--- config.mk ---
export PLATFORM = ihp-sg13g2
export DESIGN_NAME = dmemory_port
export DESIGN_NICKNAME = d
export VERILOG_FILES = /design/src/rtl/dmemory_port.sv
export SDC_FILE = /design/constraint.sdc
export NUM_CORES = 1
export LEC_CHECK = 0
export BUFFER_PORTS_ARGS = -buffer_cell sg13g2_buf_2
export CAP_MARGIN = 20
export CORE_ASPECT_RATIO = 0.7
export CORE_MARGIN = 24
export CORE_UTILIZATION = 45
export CTS_BUF_LIST = sg13g2_buf_4 sg13g2_buf_8
export DETAILED_ROUTE_END_ITERATION = 6
export PLACE_DENSITY = 0.73
export SLEW_MARGIN = 20
export SYNTH_ARGS = -nofsm -noshare
export SYNTH_HDL_FRONTEND = slang
export SYNTH_SLANG_ARGS = --single-unit
--- constraint.sdc ---
create_clock -name clk -period 2.5 [get_ports clk]
set_input_delay 0.5 -clock clk [delete_from_list [all_inputs] [get_ports clk]]
set_output_delay 0.5 -clock clk [all_outputs]
set_load 0.02 [all_outputs]
--- src/rtl/dmemory_port.sv ---
// Data-side load/store port onto four byte-lane single-port SRAM macros.
// Misaligned accesses use per-lane word addresses plus byte rotation; illegal requests never touch SRAM.
module dmemory_port #(
  parameter int DEPTH = 512,
  parameter int AW    = 9
) (
  input  logic               clk,
  input  logic               rst,
  input  logic               req_valid,
  output logic               req_ready,
  input  logic               req_we,
  input  logic [1:0]         req_size,
  input  logic               req_unsigned,
  input  logic [31:0]        req_addr,
  input  logic [31:0]        req_wdata,
  output logic               resp_valid,
  input  logic               resp_ready,
  output logic [31:0]        resp_rdata,
  output logic               resp_err,
  output logic [3:0]         CEN,
  output logic [3:0]         GWEN,
  output logic [3:0][7:0]    WEN,
  output logic [3:0][AW-1:0] A,
  output logic [3:0][7:0]    D,
  input  logic [3:0][7:0]    Q
);
  // state   | meaning
  // IDLE    | accepting a request
  // ACCESS  | SRAM lanes enabled for one cycle
  // CAPTURE | load data on Q, registered into resp_rdata
  // RESP    | response held until resp_ready
  typedef enum logic [1:0] {IDLE, ACCESS, CAPTURE, RESP} state_t;

  localparam logic [32:0] LAST_BYTE = 33'(4 * DEPTH - 1);

  state_t              r_state;
  logic                r_we;
  logic                r_uns;
  logic [1:0]          r_size;
  logic [1:0]          r_off;
  logic [31:0]         r_rdata;
  logic                r_err;
  logic [3:0]          r_cen;
  logic [3:0]          r_gwen;
  logic [3:0][7:0]     r_wen;
  logic [3:0][AW-1:0]  r_a;
  logic [3:0][7:0]     r_d;

  logic [2:0]          w_n;
  logic [32:0]         w_end;
  logic                w_illegal;
  logic [3:0]          w_cen;
  logic [3:0]          w_gwen;
  logic [3:0][7:0]     w_wen;
  logic [3:0][AW-1:0]  w_a;
  logic [3:0][7:0]     w_d;
  logic [AW+1:0]       w_b;
  logic [3:0][7:0]     w_bytes;
  logic [1:0]          w_lane;
  logic                w_sign;
  logic [31:0]         w_load;

  always_comb begin
    case (req_size)
      2'd0:    w_n = 3'd1;
      2'd1:    w_n = 3'd2;
      2'd2:    w_n = 3'd4;
      default: w_n = 3'd0;
    endcase
  end

  // 33-bit end address so a request near 2^32 cannot wrap back into range
  assign w_end     = {1'b0, req_addr} + {30'd0, w_n} - 33'd1;
  assign w_illegal = (req_size == 2'd3) || (w_end > LAST_BYTE);

  always_comb begin
    w_cen  = '1;
    w_gwen = '1;
    w_wen  = '1;
    w_a    = '0;
    w_d    = '0;
    w_b    = '0;
    for (int k = 0; k < 4; k++) begin
      if (3'(k) < w_n) begin
        w_b               = req_addr[AW+1:0] + (AW+2)'(k);
        w_cen[w_b[1:0]]   = 1'b0;
        w_gwen[w_b[1:0]]  = ~req_we;
        w_wen[w_b[1:0]]   = req_we ? 8'h00 : 8'hFF;
        w_a[w_b[1:0]]     = w_b[AW+1:2];
        w_d[w_b[1:0]]     = req_we ? req_wdata[8*k +: 8] : 8'h00;
      end
    end
  end

  // Rotate lanes back so byte k of the result comes from lane (offset + k)
  always_comb begin
    w_bytes = '0;
    w_lane  = '0;
    for (int k = 0; k < 4; k++) begin
      w_lane     = r_off + 2'(k);
      w_bytes[k] = Q[w_lane];
    end
    case (r_size)
      2'd0: begin
        w_sign = ~r_uns & w_bytes[0][7];
        w_load = {{24{w_sign}}, w_bytes[0]};
      end
      2'd1: begin
        w_sign = ~r_uns & w_bytes[1][7];
        w_load = {{16{w_sign}}, w_bytes[1], w_bytes[0]};
      end
      default: begin
        w_sign = 1'b0;
        w_load = w_bytes;
      end
    endcase
  end

  always_ff @(posedge clk) begin
    if (rst) begin
      r_state <= IDLE;
      r_we    <= 1'b0;
      r_uns   <= 1'b0;
      r_size  <= 2'd0;
      r_off   <= 2'd0;
      r_rdata <= '0;
      r_err   <= 1'b0;
      r_cen   <= '1;
      r_gwen  <= '1;
      r_wen   <= '1;
      r_a     <= '0;
      r_d     <= '0;
    end else begin
      case (r_state)
        IDLE: begin
          if (req_valid) begin
            r_we    <= req_we;
            r_uns   <= req_unsigned;
            r_size  <= req_size;
            r_off   <= req_addr[1:0];
            r_rdata <= '0;
            if (w_illegal) begin
              r_err   <= 1'b1;
              r_state <= RESP;
            end else begin
              r_err   <= 1'b0;
              r_cen   <= w_cen;
              r_gwen  <= w_gwen;
              r_wen   <= w_wen;
              r_a     <= w_a;
              r_d     <= w_d;
              r_state <= ACCESS;
            end
          end
        end
        ACCESS: begin
          r_cen   <= '1;
          r_gwen  <= '1;
          r_wen   <= '1;
          r_a     <= '0;
          r_d     <= '0;
          r_state <= r_we ? RESP : CAPTURE;
        end
        CAPTURE: begin
          r_rdata <= w_load;
          r_state <= RESP;
        end
        RESP: begin
          if (resp_ready) r_state <= IDLE;
        end
        default: r_state <= IDLE;
      endcase
    end
  end

  // Reset gates the chip enables directly so a store in flight cannot commit
  assign CEN        = r_cen | {4{rst}};
  assign GWEN       = r_gwen;
  assign WEN        = r_wen;
  assign A          = r_a;
  assign D          = r_d;
  assign req_ready  = (r_state == IDLE) && !rst;
  assign resp_valid = (r_state == RESP);
  assign resp_rdata = r_rdata;
  assign resp_err   = r_err;
endmodule
==> results of run 1 <==
==> metrics by stage <==
| step | TNS [ps] | cells | utilization [%] | setup WS, ps |
|---|---|---|---|---|
| 2_1_floorplan | 0 | 1472 | - | 137 |
| 3_3_place_gp | -12950 | 1856 | 57.1 | -226 |
| 3_5_place_dp | -17370 | 1857 | 57.1 | -264 |
| 4_1_cts | 0 | 1917 | 60.2 | 44.2 |
| 5_1_grt | -774 | 1934 | 61.1 | -50.0 |
| 6_report | 0 | 1934 | 61.1 | 67.4 |
==> final cells by class <==
class | instances | share of cell area (%)
tie | 117 | 3.59
multi-input combinational | 1008 | 43.5
sequential | 117 | 24.2
inverter | 49 | 1.13
clock inverter | 11 | 0.253
timing repair buffer | 583 | 22.4
clock buffer | 49 | 4.89
==> power groups by stage <==
stage               Clock (mW)  Combinational, mW  Sequential (mW)
floorplan                    0              0.557             2.70
global placement             0              0.932             2.67
detailed placement           0              0.950             2.68
CTS                       2.16              0.957             2.66
global route              2.26               1.08             2.66
finish                    2.16               1.00             2.66
==> synth_stat cells (6+ instances only) <==
| cell type | n | area (µm²) |
|---|---|---|
| a22oi_1 | 106 | 1150 |
| dfrbpq_1 | 117 | 5730 |
| buf_8 | 9 | 212 |
| buf_2 | 29 | 263 |
| nand3b_1 | 6 | 76.2 |
| or4_1 | 16 | 232 |
| o21ai_1 | 159 | 1440 |
| nor3_1 | 30 | 272 |
| nor4_1 | 15 | 163 |
| buf_1 | 125 | 907 |
| or2_1 | 23 | 209 |
| nor2_1 | 117 | 849 |
| mux2_1 | 50 | 907 |
| a221oi_1 | 36 | 523 |
| and4_1 | 9 | 131 |
| nor2b_1 | 14 | 127 |
| or3_1 | 6 | 76.2 |
| xor2_1 | 6 | 87.1 |
| nand2b_1 | 20 | 181 |
| nand2_1 | 113 | 820 |
| xnor2_1 | 19 | 276 |
| a21oi_1 | 94 | 853 |
| buf_4 | 17 | 247 |
| nand3_1 | 70 | 635 |
| a21o_1 | 17 | 216 |
| and2_1 | 30 | 272 |
| and3_1 | 9 | 114 |
| inv_1 | 49 | 267 |
| nand4_1 | 29 | 316 |
==> sequential cells by signal (all words and copies together), names as in the netlist <==
register	cells
r_size	2
r_off	2
GWEN	3
r_state	2
D	32
r_cen	4
resp_err	1
WEN	1
A	36
r_uns	1
r_we	1
resp_rdata	32
==> metal layers <==
metal	global-route usage, %	routed length [µm]	vias to the layer above
Metal4	0.233	2430	16
Metal1	-	-	5947
Metal2	26.3	26600	5512
Metal5	0	109	-
Metal3	21.2	28200	487
==> final timing paths <==
kind | start | to | slack [ps] | depth (start not counted)
hold / removal | A[2] | A[2] | 300 | 2
setup reg to reg | r_off[1] | resp_rdata[20] | 850 | 9
hold reg to reg | A[2] | A[2] | 300 | 2
setup / recovery | req_addr[0] | A[20] | 70 | 17
==> what timing repair did <==
action                     4_1_cts  5_1_grt
setup buffers                    0       18
hold buffers                     0        0
resized for setup                0       31
setup endpoints to repair        0       78
==> critical path, stage by stage <==
cell and delay, ps:
buf_2 80, and2_1 90, a221oi_1 240, a221oi_1 150, buf_2 130, buf_1 80
o21ai_1 160, a221oi_1 140, nand3_1 80, nand4_1 150, buf_1 110, nor3_2 140
buf_8 130, nand2_2 50, buf_8 100, buf_4 80, a221oi_1 160
==> cells by family (layout without fill, tap and decap cells) <==
| logic type | count (synthesis) | count (layout) | synth area share (%) |
|---|---|---|---|
| AO/OA/AOI/OAI | 413 | 413 | 23.4 |
| XOR/XNOR | 25 | 25 | 2.02 |
| buffers and inverters | 230 | 692 | 10.8 |
| flip-flops | 117 | 117 | 32.0 |
| multiplexers | 54 | 54 | 5.91 |
| other | 1 | 117 | 0.0405 |
| AND/OR/NAND/NOR | 516 | 516 | 25.8 |
==> summary.md, run 1 <==
| Metric | Value |
|---|---|
| Most common cell after layout, fill and taps aside | `buf_2` |
| Inserted Clock Buffers | `49` |
| FP Rows | `43` |
| Outcome | `finished, violations left` |
| Post-route DRC | `0` |
| Int Power | `4.45 mW` |
| IO buf count | `246` |
| Vias in the first global route | `between 10000 and 15000` |
| Clk buf depth | `3` |
| Seq cells post-synth | `between 100 and 150` |
| Routed wire length | `57300 µm` |
| Slew headroom | `79.9%` |
| GR Overflow Total | `0` |
| Cell area after synthesis | `17900 µm²` |
| Worst Path Max Fanout | `6` |
| 1st-iter DRT viols | `889` |
| First-pass GRT wire length | `roughly 84000 µm` |
| Cell Area, Placed | `22100 µm²` |
| Switching Share | `23.5%` |
| Fin Hold WS | `302 ps` |
| Area grow syn2layout | `31.9%` |
| DP HPWL | `47500 µm` |
| Fill cells | `2148` |
| Worst Skew | `13.3 ps` |
| Warnings from Yosys | `1` |
| Final Power | `5.82 mW` |
| Failing checks | `max-fanout violations` |
| Final instance area | `23600 µm²` |
| GRT Total Usage | `11.8%` |
| Power density cells | `between 200 and 250 nW/µm²` |
| ANT nets after route | `0` |
| CORE AREA | `38700 µm²` |
| Die Width | `around 290 µm` |
| Average size of a mapped cell | `13.2 µm²` |
| Die area | `61600 µm²` |
| Critical Path AT | `2590 ps` |
| Commonest cells after routing, fill and taps aside | `279 x buf_2, 266 x buf_1, 159 x o21ai_1` |
| Sequential share of power | `45.7%` |
| Comb power frac | `17.2%` |
| Reg clk slew, reported paths | `30 ps` |
| Clock power frac | `37.1%` |
| Reg area | `roughly 5700 µm²` |
| Final Hold Violating Endpoints | `0` |
| Fmax | `411 MHz` |
| Worst setup path category | `primary input to flip-flop` |
| Share of cells above drive strength 1 | `19.8%` |
| Multi-input gate area | `10300 µm²` |
| Element type at the critical path start | `primary input` |
| Die H | `about 210 µm` |
| I/O pin cnt | `approximately 250` |
| Largest net degree at the start of global routing | `17` |
| Synth Flop Type | `dfrbpq_1` |
| Worst IR Drop VDD | `6.87 mV` |
| Max-Cap Viols | `0` |
| # nets final | `roughly 2000` |
| Cells after synthesis | `between 1000 and 1500` |
| Diode count | `0` |
| Slew @ Worst Pin | `about 500 ps` |
| Max Slew Vio Count | `0` |
| DR pass1 iterations | `7` |
| Well Taps | `0` |
| Worst-skew pair later-pin latency | `310 ps` |
| RePlAce Congestion | `approximately 0.56` |
| P_sw | `between 1 and 1.5 mW` |
| CTS tree | `done` |
| Distinct cells, synth | `37` |
| Tcrit/Tclk final | `97.3%` |
| H-tree levels | `5` |
| CP endpoint kind | `flip-flop` |
| Starting Density | `46.3%` |
| Minimum clock period | `2430 ps` |
| Root buf cell | `buf_8` |
| # setup viols final | `0` |
| Drt via density | `roughly 6.2` |
| Data required, critical path | `about 2700 ps` |
| CTS sink cnt | `117` |
| Worst min path class | `flip-flop to flip-flop` |
| Seq/Total Area, Yosys | `between 30% and 40%` |
| Initial antenna violation count | `0` |
| Pins over their fanout limit | `1` |
| Vias | `roughly 12000` |
| Wire length per cell | `29.6 µm` |
| Leak | `1070 nW` |
No activity file was read; power rests on OpenSTA's default activity.
==> inputs of run 2 (changes only) <==
Clock period 2.5 ns to 2.97 ns, I/O delays scaled along.
==> summary.md, run 2 (synthesis gave the netlist of run 1 again) <==
| Metric | Value |
|---|---|
| First-pass GRT wire length | `80600 µm (-4.5%)` |
| Worst setup path category | `primary input to flip-flop` |
| Minimum clock period | `2790 ps` |
| Critical Path AT | `2970 ps (+380 ps)` |
| CP Cell Sequence | `buf_2 > buf_1 > nor2_1 > a22oi_1 > nor4_1 > o21ai_1 > nand2_2 > mux2_1 > a221oi_1 > nand4_1 > buf_4 > buf_4 > buf_2 > o21ai_1 > a21oi_1` |
| Most common cell after layout, fill and taps aside | `buf_2` |
| Worst Skew | `5.81 ps (-7.51 ps)` |
| Area grow syn2layout | `22.8%` |
| Place WS | `-53.5 ps (+211 ps)` |
| Element type at the critical path start | `primary input` |
| Outcome | `finished, violations left` |
| DP HPWL | `44900 µm (-5.4%)` |
| Final Hold Violating Endpoints | `0 (unchanged)` |
| Slew @ Worst Pin | `492 ps (-12.0 ps)` |
| Worst IR Drop VDD | `4.11 mV (-40%)` |
| Sum of negative setup slack | `0 ps (unchanged)` |
| Pins over their fanout limit | `1 (unchanged)` |
| Tcrit/Tclk final | `between 90% and 100%` |
| Hold Buf Count CTS | `0 (unchanged)` |
| Well Taps | `0 (unchanged)` |
| Reg clk slew, reported paths | `20 ps (about the same)` |
| ANT nets after route | `0 (unchanged)` |
| CP endpoint kind | `flip-flop` |
| CTS sink cnt | `117 (unchanged)` |
| # nets final | `1875 (-7.6%)` |
| Post-route DRC | `0 (unchanged)` |
| Data required, critical path | `3140 ps (+480 ps)` |
| Max Slew Vio Count | `0 (unchanged)` |
| Wire length per cell | `30.6 µm (+3.2%)` |
| Inserted Clock Buffers | `49 (unchanged)` |
| Diode count | `0 (unchanged)` |
| Worst-skew pair later-pin latency | `300 ps (about the same)` |
| 1st-iter DRT viols | `910 (+2.4%)` |
| Leak | `1150 nW (+6.8%)` |
| Share of cells above drive strength 1 | `18.5% (-1.3 points)` |
| Vias | `11500 (-4.3%)` |
| Drt via density | `6.43 (+4.0%)` |
| Commonest cells after routing, fill and taps aside | `259 x buf_2, 159 x o21ai_1, 159 x buf_1` |
| DR pass1 iterations | `5 (-2)` |
| Root buf cell | `buf_8` |
| Max reg flops | `36 (unchanged)` |
| RSZ-0062 raised after global routing | `no` |
| IO buf count | `246 (unchanged)` |
| Die Width | `287 µm (unchanged)` |
| Worst Path Max Fanout | `8 (+2)` |
| FP Rows | `43 (unchanged)` |
| Routed wire length | `54400 µm (-5.1%)` |
| Final worst slack | `180 ps (+112 ps)` |
| CORE AREA | `38700 µm² (unchanged)` |
| Failing checks | `max-fanout violations` |
| Die H | `215 µm (unchanged)` |
| Slowest CP cell | `nand4_1` |
| Worst min path class | `flip-flop to flip-flop` |
| I/O pin cnt | `247 (unchanged)` |
| GRT Total Usage | `11.3% (-0.52 points)` |
| Post_cts resized | `0 (unchanged)` |
| Fmax | `358 MHz` |
| # setup viols final | `0 (unchanged)` |
| CP peak stage delay | `330 ps (+90 ps)` |
| CTS tree | `done` |
| H-tree levels | `5 (unchanged)` |
| Starting Density | `46.3% (unchanged)` |
| Fill cells | `2255 (+5.0%)` |
| RePlAce Congestion | `0.570 (+1.4%)` |
| Die area | `61600 µm² (unchanged)` |
| GR Overflow Total | `0 (unchanged)` |
| Power density cells | `218 nW/µm² (-11%)` |
| Clk buf depth | `3 (unchanged)` |
| Vias in the first global route | `11400 (-5.0%)` |
| Initial antenna violation count | `0 (unchanged)` |
| Largest net degree at the start of global routing | `17 (unchanged)` |
| Slew headroom | `80.4% (+0.48 points)` |
| Max-Cap Viols | `0 (unchanged)` |
| Setup Buffers After CTS | `0 (unchanged)` |
==> run 2: cell count changes in the layout (fill, tap and decap cells not counted), moves of 2 or more <==
cell and delta:
buf_2 -20, buf_4 -6, buf_16 -2, buf_1 -107, buf_8 -19, nor4_2 -3, nor4_1 +3
==> run 2: cell type report <==
type / instances / area [µm²] / share of cell area [%]
timing repair buffer: 429 / 3710 / 16.8
tie: 117 / 849 / 3.86
inverter: 49 / 267 / 1.21
sequential: 117 / 5730 / 26.0
clock inverter: 11 / 59.9 / 0.272
multi-input combinational: 1008 / 10200 / 46.5
clock buffer: 49 / 1160 / 5.25
==> run 2: critical path, delay by kind of cell <==
family | cells | cell delay [ps]
buffers and inverters | 5 | 600
AOI/OAI and AO/OA | 5 | 780
muxes | 1 | 180
and+or+nand+nor | 4 | 810
==> run 2: where the power goes <==
group | total, mW | switching [mW] | internal, mW
clock network | 1.80 | 0.585 | 1.21
registers | 2.24 | 0.0279 | 2.21
logic | 0.771 | 0.493 | 0.277
==> run 2: worst paths after layout <==
kind | startpoint | to | slack (ps) | depth (start not counted)
max reg2reg | r_off[1] | resp_rdata[21] | 1270 | 9
max | req_addr[13] | D[21] | 180 | 15
min reg2reg | D[24] | D[24] | 300 | 2
min | D[24] | D[24] | 300 | 2
==> run 2: per-stage QoR <==
step                      total power [mW]  std cells  utilization [%]  hold slack, ps  cell area, µm²
after floorplan                       2.74       1472                -             279           18800
after global placement                2.99       1720             53.8             290           20800
after detailed placement              3.00       1720             53.8             298           20800
after CTS                             4.80       1780             56.9             304           22000
after global routing                  4.98       1780             56.9             315           22000
final                                 4.81       1780             56.9             302           22000
==> run 2: metal layers <==
metal	global-route usage (%)	wire, µm	vias to the layer above	share of wire, %
Metal5	0.0336	104	-	0.19
Metal4	0.0989	1930	10	3.5
Metal2	25.0	25600	5394	47
Metal3	20.4	26800	413	49
Metal1	-	-	5633	-
